File: config.mk
export PLATFORM = asap7
export DESIGN_NAME = uart_cfg_sequencer_flat
export DESIGN_NICKNAME = d
export VERILOG_FILES = /design/src/rtl/uart_cfg_sequencer_if.sv /design/src/rtl/uart_cfg_sequencer.sv /design/src/flat_wrapper.sv
export SDC_FILE = /design/constraint.sdc
export NUM_CORES = 1
export LEC_CHECK = 0
export ABC_CLOCK_PERIOD_IN_PS = 730
export BUFFER_PORTS_ARGS = -buffer_cell BUFx2_ASAP7_75t_R
export CAP_MARGIN = 5
export CELL_PAD_IN_SITES_DETAIL_PLACEMENT = 1
export CELL_PAD_IN_SITES_GLOBAL_PLACEMENT = 2
export CORE_ASPECT_RATIO = 0.75
export CORE_MARGIN = 1.2
export CORE_UTILIZATION = 40
export CORNER = WC
export CTS_CLUSTER_SIZE = 8
export DETAILED_ROUTE_END_ITERATION = 16
export PLACE_DENSITY_LB_ADDON = 0.1
export SYNTH_ARGS = -nofsm -noshare
export SYNTH_HDL_FRONTEND = slang
export SYNTH_SLANG_ARGS = --single-unit
File: constraint.sdc
# times in ps, capacitances in fF
create_clock -name sys_clk_i -period 730 [get_ports sys_clk_i]
set_input_delay 146 -clock sys_clk_i [delete_from_list [all_inputs] [get_ports sys_clk_i]]
set_output_delay 146 -clock sys_clk_i [all_outputs]
set_load 0.5 [all_outputs]
File: src/rtl/uart_cfg_sequencer_if.sv
// Configuration bus between the sequencer and the uDMA UART cfg port.
// The master issues requests; the slave accepts them and returns read data.
interface uart_cfg_sequencer_if;
  logic [4:0]  cfg_addr_o;
  logic [31:0] cfg_data_o;
  logic        cfg_valid_o;
  logic        cfg_rwn_o;
  logic        cfg_ready_i;
  logic [31:0] cfg_data_i;

  modport master (
    output cfg_addr_o,
    output cfg_data_o,
    output cfg_valid_o,
    output cfg_rwn_o,
    input  cfg_ready_i,
    input  cfg_data_i
  );

  modport slave (
    input  cfg_addr_o,
    input  cfg_data_o,
    input  cfg_valid_o,
    input  cfg_rwn_o,
    output cfg_ready_i,
    output cfg_data_i
  );
endinterface

File: src/rtl/uart_cfg_sequencer.sv
// Polls the uDMA UART STATUS register until idle, then writes SETUP and the
// enabled RX/TX channel registers over the cfg bus, one request at a time.
module uart_cfg_sequencer #(
  parameter int L2_AWIDTH_NOAL = 19,
  parameter int TRANS_SIZE     = 20,
  parameter int POLL_MAX       = 1024
) (
  input  logic                      sys_clk_i,
  input  logic                      rstn_i,
  input  logic                      start_i,
  input  logic                      abort_i,
  input  logic [15:0]               clkdiv_i,
  input  logic                      parity_en_i,
  input  logic [1:0]                bits_i,
  input  logic                      stop2_i,
  input  logic                      rx_ena_i,
  input  logic                      tx_ena_i,
  input  logic [L2_AWIDTH_NOAL-1:0] rx_saddr_i,
  input  logic [L2_AWIDTH_NOAL-1:0] tx_saddr_i,
  input  logic [TRANS_SIZE-1:0]     rx_size_i,
  input  logic [TRANS_SIZE-1:0]     tx_size_i,
  input  logic                      rx_cont_i,
  input  logic                      tx_cont_i,
  uart_cfg_sequencer_if.master      cfg,
  output logic                      busy_o,
  output logic                      done_o,
  output logic                      err_o
);

  localparam int CNT_W = $clog2(POLL_MAX + 1);

  localparam logic [4:0] ADDR_RX_SADDR = 5'd0;
  localparam logic [4:0] ADDR_RX_SIZE  = 5'd1;
  localparam logic [4:0] ADDR_RX_CFG   = 5'd2;
  localparam logic [4:0] ADDR_TX_SADDR = 5'd4;
  localparam logic [4:0] ADDR_TX_SIZE  = 5'd5;
  localparam logic [4:0] ADDR_TX_CFG   = 5'd6;
  localparam logic [4:0] ADDR_STATUS   = 5'd8;
  localparam logic [4:0] ADDR_SETUP    = 5'd9;

  typedef enum logic [3:0] {
    IDLE,
    POLL,
    SETUP,
    RX_SADDR,
    RX_SIZE,
    RX_CFG,
    TX_SADDR,
    TX_SIZE,
    TX_CFG,
    FIN
  } state_e;

  state_e state_q, state_d;
  state_e afterAccept;

  logic [15:0]               clkdiv_q;
  logic                      parityEn_q;
  logic [1:0]                bits_q;
  logic                      stop2_q;
  logic                      rxEna_q;
  logic                      txEna_q;
  logic [L2_AWIDTH_NOAL-1:0] rxSaddr_q;
  logic [L2_AWIDTH_NOAL-1:0] txSaddr_q;
  logic [TRANS_SIZE-1:0]     rxSize_q;
  logic [TRANS_SIZE-1:0]     txSize_q;
  logic                      rxCont_q;
  logic                      txCont_q;

  logic        valid_q, valid_d;
  logic        rwn_q, rwn_d;
  logic [4:0]  addr_q, addr_d;
  logic [31:0] data_q, data_d;
  logic        busy_q, busy_d;
  logic        done_q, done_d;
  logic        err_q, err_d;
  logic        abortPend_q, abortPend_d;
  logic [CNT_W-1:0] pollCnt_q, pollCnt_d;

  logic        startAcc;
  logic        busState;
  logic        accept;
  logic        abortReq;
  logic        statusIdle;
  logic        pollLast;
  logic        timeout;
  logic        issue;
  logic [4:0]  reqAddr;
  logic [31:0] reqData;
  logic [31:0] setupWord;
  logic        unusedStatusBits;

  assign startAcc   = (state_q == IDLE) && start_i;
  assign busState   = (state_q != IDLE) && (state_q != FIN);
  assign accept     = valid_q && cfg.cfg_ready_i;
  assign abortReq   = abort_i || abortPend_q;
  assign statusIdle = (cfg.cfg_data_i[1:0] == 2'b00);
  assign pollLast   = (pollCnt_q == CNT_W'(POLL_MAX - 1));
  assign timeout    = (state_q == POLL) && accept && !statusIdle && pollLast;
  // A new request goes out only from a gap cycle and never once an abort is seen.
  assign issue      = busState && !valid_q && !abortReq;
  assign setupWord  = {clkdiv_q, 6'b0, rxEna_q, txEna_q, 4'b0, stop2_q, bits_q, parityEn_q};
  assign unusedStatusBits = ^cfg.cfg_data_i[31:2];

  // Snapshot of the requested configuration, taken only when a start is accepted.
  always_ff @(posedge sys_clk_i or negedge rstn_i) begin
    if (!rstn_i) begin
      clkdiv_q   <= '0;
      parityEn_q <= 1'b0;
      bits_q     <= '0;
      stop2_q    <= 1'b0;
      rxEna_q    <= 1'b0;
      txEna_q    <= 1'b0;
      rxSaddr_q  <= '0;
      txSaddr_q  <= '0;
      rxSize_q   <= '0;
      txSize_q   <= '0;
      rxCont_q   <= 1'b0;
      txCont_q   <= 1'b0;
    end else if (startAcc) begin
      clkdiv_q   <= clkdiv_i;
      parityEn_q <= parity_en_i;
      bits_q     <= bits_i;
      stop2_q    <= stop2_i;
      rxEna_q    <= rx_ena_i;
      txEna_q    <= tx_ena_i;
      rxSaddr_q  <= rx_saddr_i;
      txSaddr_q  <= tx_saddr_i;
      rxSize_q   <= rx_size_i;
      txSize_q   <= tx_size_i;
      rxCont_q   <= rx_cont_i;
      txCont_q   <= tx_cont_i;
    end
  end

  always_ff @(posedge sys_clk_i or negedge rstn_i) begin
    if (!rstn_i) begin
      state_q <= IDLE;
    end else begin
      state_q <= state_d;
    end
  end

  // Successor of each bus state once its transaction has been accepted.
  always_comb begin
    afterAccept = FIN;
    case (state_q)
      POLL: begin
        if (statusIdle) begin
          afterAccept = SETUP;
        end else if (pollLast) begin
          afterAccept = FIN;
        end else begin
          afterAccept = POLL;
        end
      end
      SETUP:    afterAccept = rxEna_q ? RX_SADDR : (txEna_q ? TX_SADDR : FIN);
      RX_SADDR: afterAccept = RX_SIZE;
      RX_SIZE:  afterAccept = RX_CFG;
      RX_CFG:   afterAccept = txEna_q ? TX_SADDR : FIN;
      TX_SADDR: afterAccept = TX_SIZE;
      TX_SIZE:  afterAccept = TX_CFG;
      default:  afterAccept = FIN;
    endcase
  end

  always_comb begin
    state_d = state_q;
    case (state_q)
      IDLE: begin
        if (start_i) begin
          state_d = POLL;
        end
      end
      FIN: state_d = IDLE;
      default: begin
        if (accept) begin
          state_d = abortReq ? FIN : afterAccept;
        end else if (!valid_q && abortReq) begin
          state_d = FIN;
        end
      end
    endcase
  end

  always_comb begin
    reqAddr = 5'd0;
    reqData = 32'd0;
    case (state_q)
      POLL:     reqAddr = ADDR_STATUS;
      SETUP: begin
        reqAddr = ADDR_SETUP;
        reqData = setupWord;
      end
      RX_SADDR: begin
        reqAddr = ADDR_RX_SADDR;
        reqData = 32'(rxSaddr_q);
      end
      RX_SIZE: begin
        reqAddr = ADDR_RX_SIZE;
        reqData = 32'(rxSize_q);
      end
      RX_CFG: begin
        reqAddr = ADDR_RX_CFG;
        reqData = {27'd0, 1'b1, 3'd0, rxCont_q};
      end
      TX_SADDR: begin
        reqAddr = ADDR_TX_SADDR;
        reqData = 32'(txSaddr_q);
      end
      TX_SIZE: begin
        reqAddr = ADDR_TX_SIZE;
        reqData = 32'(txSize_q);
      end
      TX_CFG: begin
        reqAddr = ADDR_TX_CFG;
        reqData = {27'd0, 1'b1, 3'd0, txCont_q};
      end
      default: begin
        reqAddr = 5'd0;
        reqData = 32'd0;
      end
    endcase
  end

  // Bus fields only change when a request is launched, so they hold through stalls.
  always_comb begin
    valid_d     = valid_q;
    addr_d      = addr_q;
    data_d      = data_q;
    rwn_d       = rwn_q;
    err_d       = err_q;
    pollCnt_d   = pollCnt_q;
    abortPend_d = busState ? (abortPend_q || abort_i) : 1'b0;
    busy_d      = (state_d != IDLE);
    done_d      = (state_d == FIN);

    if (issue) begin
      valid_d = 1'b1;
      addr_d  = reqAddr;
      data_d  = reqData;
      rwn_d   = (state_q == POLL);
    end else if (accept) begin
      valid_d = 1'b0;
    end

    if (startAcc) begin
      err_d     = 1'b0;
      pollCnt_d = '0;
    end else begin
      if (timeout && !abortReq) begin
        err_d = 1'b1;
      end
      if ((state_q == POLL) && accept && (pollCnt_q != CNT_W'(POLL_MAX))) begin
        pollCnt_d = pollCnt_q + CNT_W'(1);
      end
    end
  end

  always_ff @(posedge sys_clk_i or negedge rstn_i) begin
    if (!rstn_i) begin
      valid_q     <= 1'b0;
      rwn_q       <= 1'b1;
      addr_q      <= '0;
      data_q      <= '0;
      busy_q      <= 1'b0;
      done_q      <= 1'b0;
      err_q       <= 1'b0;
      abortPend_q <= 1'b0;
      pollCnt_q   <= '0;
    end else begin
      valid_q     <= valid_d;
      rwn_q       <= rwn_d;
      addr_q      <= addr_d;
      data_q      <= data_d;
      busy_q      <= busy_d;
      done_q      <= done_d;
      err_q       <= err_d;
      abortPend_q <= abortPend_d;
      pollCnt_q   <= pollCnt_d;
    end
  end

  assign cfg.cfg_valid_o = valid_q;
  assign cfg.cfg_rwn_o   = rwn_q;
  assign cfg.cfg_addr_o  = addr_q;
  assign cfg.cfg_data_o  = data_q;
  assign busy_o          = busy_q;
  assign done_o          = done_q;
  assign err_o           = err_q;

endmodule
File: src/flat_wrapper.sv
// flat-port wrapper written by rule: the top's interface ports become plain ports
module uart_cfg_sequencer_flat 
#(
  parameter int L2_AWIDTH_NOAL = 19,
  parameter int TRANS_SIZE     = 20,
  parameter int POLL_MAX       = 1024
)
  (sys_clk_i, rstn_i, start_i, abort_i, clkdiv_i, parity_en_i, bits_i, stop2_i, rx_ena_i, tx_ena_i, rx_saddr_i, tx_saddr_i, rx_size_i, tx_size_i, rx_cont_i, tx_cont_i, busy_o, done_o, err_o, cfg_cfg_addr_o, cfg_cfg_data_o, cfg_cfg_valid_o, cfg_cfg_rwn_o, cfg_cfg_ready_i, cfg_cfg_data_i);
  uart_cfg_sequencer_if cfg_i ();
  input  logic sys_clk_i;
  input  logic rstn_i;
  input  logic start_i;
  input  logic abort_i;
  input  logic [15:0] clkdiv_i;
  input  logic parity_en_i;
  input  logic [1:0] bits_i;
  input  logic stop2_i;
  input  logic rx_ena_i;
  input  logic tx_ena_i;
  input  logic [L2_AWIDTH_NOAL-1:0] rx_saddr_i;
  input  logic [L2_AWIDTH_NOAL-1:0] tx_saddr_i;
  input  logic [TRANS_SIZE-1:0] rx_size_i;
  input  logic [TRANS_SIZE-1:0] tx_size_i;
  input  logic rx_cont_i;
  input  logic tx_cont_i;
  output logic busy_o;
  output logic done_o;
  output logic err_o;
  output wire logic [$bits(cfg_i.cfg_addr_o)-1:0] cfg_cfg_addr_o;
  output wire logic [$bits(cfg_i.cfg_data_o)-1:0] cfg_cfg_data_o;
  output wire logic [$bits(cfg_i.cfg_valid_o)-1:0] cfg_cfg_valid_o;
  output wire logic [$bits(cfg_i.cfg_rwn_o)-1:0] cfg_cfg_rwn_o;
  input wire logic [$bits(cfg_i.cfg_ready_i)-1:0] cfg_cfg_ready_i;
  input wire logic [$bits(cfg_i.cfg_data_i)-1:0] cfg_cfg_data_i;
  assign cfg_cfg_addr_o = cfg_i.cfg_addr_o;
  assign cfg_cfg_data_o = cfg_i.cfg_data_o;
  assign cfg_cfg_valid_o = cfg_i.cfg_valid_o;
  assign cfg_cfg_rwn_o = cfg_i.cfg_rwn_o;
  assign cfg_i.cfg_ready_i = cfg_cfg_ready_i;
  assign cfg_i.cfg_data_i = cfg_cfg_data_i;
  uart_cfg_sequencer #(.L2_AWIDTH_NOAL(L2_AWIDTH_NOAL), .TRANS_SIZE(TRANS_SIZE), .POLL_MAX(POLL_MAX)) u_core (.sys_clk_i(sys_clk_i), .rstn_i(rstn_i), .start_i(start_i), .abort_i(abort_i), .clkdiv_i(clkdiv_i), .parity_en_i(parity_en_i), .bits_i(bits_i), .stop2_i(stop2_i), .rx_ena_i(rx_ena_i), .tx_ena_i(tx_ena_i), .rx_saddr_i(rx_saddr_i), .tx_saddr_i(tx_saddr_i), .rx_size_i(rx_size_i), .tx_size_i(tx_size_i), .rx_cont_i(rx_cont_i), .tx_cont_i(tx_cont_i), .cfg(cfg_i), .busy_o(busy_o), .done_o(done_o), .err_o(err_o));
endmodule
==> results.ini, run 1 <==
[power]
p_leak_nw = 1230
ir_drop_mv = 1.62
powerDensity_mw_per_mm2 = 6430

[setup_path]
r2r_slack_ps = 158
crit_required_ps = 841
endpoint_kind = flip-flop
cp_max_fo = 16
critical_path_class = reg -> reg
r2r-start = u_core.state_q[0]
startpoint_type = flip-flop
critical_path.endpoint = u_core.cfg.cfg_data_o[3]
rr_worst_depth = 6
crit_start = u_core.state_q[0]
rr_endpoint = u_core.cfg.cfg_data_o[3]
cp.arrival_ps = 683

[synthesis]
yosysTopAreaCell = DFFASRHQNx1
synth_seq_area_share = 0.557
ys_ff_latch = 159
synth_area_per_cell_um2 = 0.159
async_reset_ff_frac = 1.00
synth_common_cells = DFFASRHQNx1 (159), AO21x1 (106), NOR2x1 (103)
netlist_instances = 679
syn-cell-area_um2 = 108
synth.most_common_cell = DFFASRHQNx1
synth_cell_type_count = 35
dominantRegCellSynth = DFFASRHQNx1
synth_top_area_frac = 0.557
ys_top_cells_by_area = DFFASRHQNx1 (56%), AO21x1 (8.6%), NOR2x1 (8.3%)
yosysWarningCount = 1

[global_routing]
grt_pass1_vias = 7361
grt_pass1_wl_um = 4090
grt_max_degree = 79
grt_remaining_overflow = 0
grt_usage = 0.0904

[floorplanning]
dieArea_um2 = 356
die_w_um = 21.4
start_util = 0.408
core_area_um2 = 265
fp.dieH_um = 16.6
num_io_pins = 181
rows = 52

[layout]
fillers = 1718
diodes = 0
seq_area_um2 = 60.3
multi_input_area_um2 = 41.6
syn2layout_area_growth_pct = 21.9
drive_above_1_share = 0.273
nNetsFinal = 1112
final_area_um2 = 132

[sta]
min_period_ps = 572
hold_viol = 0
worstMarginPinSlew_ps = 246
layout_worst_path_cycle_share = 0.783
slew_headroom = 0.231
fin_skew_ps = 7.77
fmax_mhz = 1750
finalMaxSlewViolations = 0
setup_tns_ps = 0
final-setup-viol-count = 0
rsz0062_at_grt = no

[clock_tree]
clkSinkCount = 159
cts_buffer_depth = 2
clkTransAtPathRegs_ps = 24
clk_latency_ps = 126
cts_tree = done
cts_hold_buf = 0
cts_resized = 0
numCtsBuffers = 17
htreeDepth = 4
cts_setup_buffers = 0
root_buffer = BUFx4

[place]
routabilityCongestion = 0.545
placed_cell_area_um2 = 127
io_buffer_count = 149
dp_hpwl_um = 1930

[drt]
firstDrtPassIters = 3
vias = 7717
route.detailed.drc = 0
antenna_left = 0
finalWirelength_um = 2650
viasPerCell = 7.09
drt_iter0_markers = 130
routedWlPerCell_um = 2.43

[job]
max_cap_viol_count = 0

[min_path]
hold_class = in -> async

[status]
outcome = finished, final reports clean

## how the worst min path moves through the flow
stage / from / end / slack (ps) / cells past startpoint
final: rstn_i / u_core.pollCnt_q[2] / 40 / 1
after global routing: rstn_i / u_core.pollCnt_q[2] / 38 / 1
after CTS: rstn_i / u_core.pollCnt_q[3] / 43 / 1
after detailed placement: u_core.cfg.cfg_data_o[27] / u_core.cfg.cfg_data_o[27] / 83 / 1
after global placement: u_core.cfg.cfg_data_o[27] / u_core.cfg.cfg_data_o[27] / 82 / 1
after floorplan: u_core.cfg.cfg_data_o[20] / u_core.cfg.cfg_data_o[20] / 79 / 1
## flip-flops by register name (all words and copies together) (netlist names), 2 cells and up
register               count
u_core.cfg.cfg_data_o     32
u_core.rxSize_q           20
u_core.txSize_q           20
u_core.rxSaddr_q          19
u_core.txSaddr_q          19
u_core.clkdiv_q           16
u_core.pollCnt_q          11
u_core.cfg.cfg_addr_o      4
u_core.state_q             4
u_core.bits_q              2
## cell usage in the layout (no fill, tap or decap), drive strengths merged, types with 8 or more instances in the layout
cell type	instances
AND3	18
NAND2	8
AOI21	18
INV	61
NOR2	103
TIEHI	159
OAI21	14
OA21	14
AO21	107
BUF	190
OAI22	18
OA222	9
OA22	11
DFFASRHQN	159
AND2	12
OR3	39
## critical path, cell delays in order, from the launching register on
cell and delay [ps]:
DFFASRHQNx1 160, NAND2x2 57, OR3x1 133, BUFx2 85
OA222x2 57, AND3x1 42, AOI21x1 15
## per-stage QoR
step	instances	power (mW)	hold slack, ps	utilization	setup slack, ps
3_3_place_gp	1058	0.664	82.0	0.478	169
2_1_floorplan	837	0.610	79.1	-	248
3_5_place_dp	1058	0.672	83.3	0.478	168
5_1_grt	1089	0.882	38.0	0.497	137
4_1_cts	1089	0.853	43.0	0.497	162
6_report	1089	0.848	39.5	0.497	158
## cell families after synthesis
group | share of synthesized area
compound gates | 0.202
xor+xnor | 0.0119
buf+inv | 0.0574
flops | 0.557
other cells | 0.000809
simple gates | 0.171
## power by group
group,total (mW),switching (mW),internal [mW]
clock network,0.180,0.0766,0.104
logic,0.282,0.135,0.147
registers,0.386,0.0698,0.315
## metal layers
layer	vias up	GRT usage	wire length, um
M1	2742	-	-
M2	4410	0.235	1170
M3	463	0.155	1140
M4	102	0.0314	237
M5	0	0.0283	101
M6	0	0	0
M7	-	0	0
## final cells by class
type,instances,share of cell area
Tie cell,160,0.0531
Sequential cell,159,0.457
Inverter,55,0.0185
Clock buffer,25,0.0347
Tap cell,104,0.0230
Timing Repair Buffer,165,0.0940
Multi-Input combinational cell,415,0.315
Clock inverter,6,0.00420
Note: power is estimated with default switching activity, not from simulation.
==> run 2: changes to the inputs <==
ABC_CLOCK_PERIOD_IN_PS = 550   (was 730)
CORE_UTILIZATION = 37   (was 40)
clock period = 550 ps   (was 730 ps; I/O delays follow)
==> run 2 against run 1 <==
Clock skew grew 0.87 ps. Hold slack worse by 27 ps. First-iteration DRC count grew 12%. Largest cell class unchanged. Highest routed layer unchanged. Cell count rose by 1.7%. Sequential share of layout area decreased by 0.45 points. Largest power group unchanged.
==> results.ini, run 2 (same netlist as run 1, synthesis figures left out) <==
[drt]
antenna_left = 0
viasPerCell = 6.96
wl_m3_um = 1230
firstDrtPassIters = 4
vias = 7708
routedWlPerCell_um = 2.44
wl_m4_um = 257
drt_iter0_markers = 145
drt-m2-wl_um = 1130
finalWirelength_um = 2700
route.detailed.drc = 0

[layout]
syn2layout_area_growth_pct = 23.1
multi_input_area_um2 = 41.6
final_util = 0.465
seq_area_um2 = 60.3
nNetsFinal = 1126
final_cell_mix = BUFx2 (171), DFFASRHQNx1 (159), TIEHIx1 (159)
diodes = 0
largest_reg_flops = 32
final_common_cell = BUFx2
fillers = 1823
drive_above_1_share = 0.283

[sta]
finalMaxSlewViolations = 0
worstMarginPinSlew_ps = 268
hold_slack_ps = 12.8
rsz0062_at_grt = no
hold_viol = 0
min_period_ps = 516
setup_tns_ps = 0
fmax_mhz = 1940
final-setup-viol-count = 0
fin_skew_ps = 8.64
slew_headroom = 0.162
layout_worst_path_cycle_share = 0.938

[power]
p_seq_frac = 0.447
clkPwrFrac = 0.209
p_switching_mw = 0.375
power_frac_comb = 0.344
power_mw = 1.13
ir_drop_mv = 2.56
p_int_mw = 0.751
p_sw_frac = 0.333
powerDensity_mw_per_mm2 = 8470
p_leak_nw = 1260

[clock_tree]
clkSinkCount = 159
numCtsBuffers = 17
clk_latency_ps = 125
cts_buffer_depth = 2
htreeDepth = 4
cts_resized = 0
root_buffer = BUFx4
clkTransAtPathRegs_ps = 25
cts_tree = done

[floorplanning]
start_util = 0.377
dieArea_um2 = 381
fp.dieH_um = 17.2
die_w_um = 22.1
num_io_pins = 181
rows = 54
core_area_um2 = 287

[min_path]
hold_class = in -> reg

[setup_path]
cp_max_fo = 15
crit_required_ps = 643
critical_path_class = reg -> reg
cp.arrival_ps = 609
path_cells = INVx1 > OR4x1 > BUFx2 > OAI22x1 > OR3x1 > OA21x2
cpMaxStageDelayCell = DFFASRHQNx1
slowest_delay_ps = 128
endpoint_kind = flip-flop
startpoint_type = flip-flop

[job]
max_cap_viol_count = 0

[place]
dp_hpwl_um = 2020
io_buffer_count = 149
routabilityCongestion = 0.541

[global_routing]
grt_max_degree = 81
grt_remaining_overflow = 0
grt_usage = 0.0863
grt_pass1_wl_um = 4130
grt_pass1_vias = 7397

[status]
outcome = finished, final reports clean

[run 2: cell count changes in the layout (fill, tap and decap cells not counted), sizes merged]
cell	change
INV	+1
BUF	+13
[run 2: layout make-up]
cell class,instances,share of cell area
tie cells,160,0.0526
clock inverters,7,0.00460
well taps,108,0.0237
multi-input cells,415,0.312
clock buffers,24,0.0334
flip-flops and latches,159,0.453
repair buffers,179,0.103
inverters,55,0.0183
[run 2: power groups by stage]
stage               Combinational (mW)  Clock (mW)  Sequential [mW]
floorplan                        0.313           0            0.497
global placement                 0.382           0            0.506
detailed placement               0.388           0            0.509
CTS                              0.391       0.240            0.505
global route                     0.411       0.249            0.512
finish                           0.388       0.236            0.504
[run 2: critical path: cells and delay by family, from the launching register on]
family,cells,cell delay [ps]
buffers and inverters,2,136
AND/OR/NAND/NOR,2,127
AO/OA/AOI/OAI,2,85
flip-flops,1,128
[run 2: per-layer routing]
metal / GRT usage / up-vias / share of wire
M7: 0 / - / 0
M6: 0 / 0 / 0
M5: 0.0218 / 0 / 0.031
M4: 0.0328 / 104 / 0.095
M3: 0.158 / 449 / 0.46
M2: 0.213 / 4385 / 0.42
M1: - / 2770 / -
[run 2: worst paths after layout]
| kind | start | end | slack [ps] | cells past startpoint |
|---|---|---|---|---|
| worst max-delay path | u_core.state_q[2] | u_core.cfg.cfg_data_o[10] | 34 | 6 |
| worst min-delay path | tx_size_i[12] | u_core.txSize_q[12] | 13 | 2 |
| worst max register to register | u_core.state_q[2] | u_core.cfg.cfg_data_o[10] | 34 | 6 |
| worst min register to register | u_core.cfg.cfg_data_o[27] | u_core.cfg.cfg_data_o[27] | 81 | 1 |
| max in group asynchronous | rstn_i | u_core.rxSaddr_q[2] | 336 | 3 |
| min in group asynchronous | rstn_i | u_core.pollCnt_q[3] | 22 | 2 |
[run 2: timing repair]
item                                   in CTS  in global routing
hold buffers                                0                  1
setup buffers                               0                  0
endpoints found under the hold margin       0                 13
[run 2: metrics by stage]
| stage | worst slack, ps | std cells | area [um^2] |
|---|---|---|---|
| after detailed placement | 46.2 | 1075 | 128 |
| after CTS | 43.2 | 1106 | 133 |
| after floorplan | 86.1 | 837 | 115 |
| after global placement | 50.0 | 1075 | 128 |
| final | 34.3 | 1107 | 133 |
| after global routing | 18.5 | 1107 | 133 |
==> run 3: changes to the inputs <==
CORE_UTILIZATION = 38   (was 37)
CTS_BUF_LIST = BUFx4_ASAP7_75t_R BUFx8_ASAP7_75t_R   (was default)
SLEW_MARGIN = 20   (was default)
==> run 3 against run 2 <==
Sequential power about the same. Via count fell by 0.57%. Cell count down 0.27%. Clock-buffer cell count decreased by 6. Non-clock buffer count grew 1. Critical path type unchanged.
==> results.ini, run 3 (same netlist as run 1, synthesis figures left out) <==
[status]
outcome = finished, final reports clean

[global_routing]
grt_pass1_wl_um = 4040
grt_usage = 0.0866
grt_remaining_overflow = 0
grt_max_degree = 60
grt_pass1_vias = 7300

[clock_tree]
cts_tree = done
numCtsBuffers = 17
cts_buffer_depth = 2
clk_latency_ps = 117
root_buffer = BUFx4
htreeDepth = 4
clkSinkCount = 159
clkTransAtPathRegs_ps = 29
cts_resized = 0

[min_path]
hold_class = in -> reg
min_from = clkdiv_i[8]
hold_path_depth = 2
hold_path_end = u_core.clkdiv_q[8]

[drt]
viasPerCell = 6.94
drt_iter0_markers = 135
route.detailed.drc = 0
drt-m2-wl_um = 1140
routedWlPerCell_um = 2.38
finalWirelength_um = 2630
firstDrtPassIters = 4
wl_m3_um = 1150
vias = 7664
topRoutingLayerUsed = M5
wl_m4_um = 229
antenna_left = 0

[power]
powerDensity_mw_per_mm2 = 8150
ir_drop_mv = 2.47
power_mw = 1.08
p_leak_nw = 1230

[sta]
finalMaxSlewViolations = 0
hold_viol = 0
min_period_ps = 510
slew_headroom = 0.410
rsz0062_at_grt = no
setup_tns_ps = 0
fmax_mhz = 1960
worstMarginPinSlew_ps = 189
layout_worst_path_cycle_share = 0.928
hold_slack_ps = 19.9
final-setup-viol-count = 0
fin_skew_ps = 8.25
fin_ws_ps = 39.5

[floorplanning]
num_io_pins = 181
die_w_um = 21.9
rows = 53
fp.dieH_um = 17.0
dieArea_um2 = 372
core_area_um2 = 277
start_util = 0.390

[layout]
final_common_cell = BUFx2
instances_no_fill = 1104
largest_reg_flops = 32
nNetsFinal = 1127
drive_above_1_share = 0.283
diodes = 0
syn2layout_area_growth_pct = 22.1
fillers = 1787
final_cell_mix = BUFx2 (164), DFFASRHQNx1 (159), TIEHIx1 (159)

[place]
routabilityCongestion = 0.536
io_buffer_count = 149
pre_cts_ws_ps = 49.1
placedCellCount = 1074
dp_hpwl_um = 1950

[setup_path]
endpoint_kind = flip-flop
crit_start = u_core.state_q[1]
rr_worst_depth = 6
cp_max_fo = 15
startpoint_type = flip-flop
rr_endpoint = u_core.cfg.cfg_data_o[11]
critical_path_class = reg -> reg
r2r_slack_ps = 40
crit_required_ps = 636
cp.arrival_ps = 596
r2r-start = u_core.state_q[1]

[job]
max_cap_viol_count = 0

-- run 3: worst max-delay path: stages (launching register included) --
cell and delay (ps):
DFFASRHQNx1 128, BUFx2 60, OR4x1 83, BUFx2 79, OAI22x1 52, OR3x1 38
OA21x2 32
-- run 3: through the flow --
step | utilization | cell area [um^2]
after floorplan | - | 115
after global placement | 0.462 | 128
after detailed placement | 0.462 | 128
after CTS | 0.476 | 132
after global routing | 0.476 | 132
final | 0.476 | 132
-- run 3: power breakdown --
| group | switching (mW) | leakage [nW] | internal (mW) | total [mW] |
|---|---|---|---|---|
| Clock | 0.0982 | 69.2 | 0.0888 | 0.187 |
| Combinational | 0.186 | 801 | 0.199 | 0.386 |
| Sequential | 0.0838 | 362 | 0.418 | 0.502 |
| Total | 0.368 | 1230 | 0.706 | 1.08 |
-- run 3: layer usage --
layer,track usage,vias up
M3,0.156,412
M4,0.0307,108
M2,0.215,4374
M1,-,2770
M7,0,-
M5,0.0267,0
M6,0,0
-- run 3: layout make-up --
type                       count  area (um^2)  share of cell area
sequential                   159         60.3               0.456
clock buffer                  18         3.00              0.0227
clock inverter                11        0.860             0.00652
inverter                      55         2.43              0.0184
multi-input combinational    415         41.6               0.315
tap                          106         3.09              0.0234
timing repair buffer         180         13.8               0.104
tie                          160         7.00              0.0530
-- run 3: worst max-delay path by stage --
stage,cells past startpoint,endpoint,slack (ps)
4_1_cts,7,u_core.cfg.cfg_data_o[11],43
6_report,6,u_core.cfg.cfg_data_o[11],40
5_1_grt,7,u_core.cfg.cfg_data_o[20],23
3_3_place_gp,7,u_core.cfg.cfg_data_o[22],49
2_1_floorplan,6,u_core.cfg.cfg_data_o[4],86
3_5_place_dp,7,u_core.pollCnt_q[4],49
-- run 3: what timing repair did --
item / 4_1_cts / 5_1_grt
endpoints found under the hold margin: 0 / 12
hold buffers: 0 / 1
setup buffers: 0 / 0
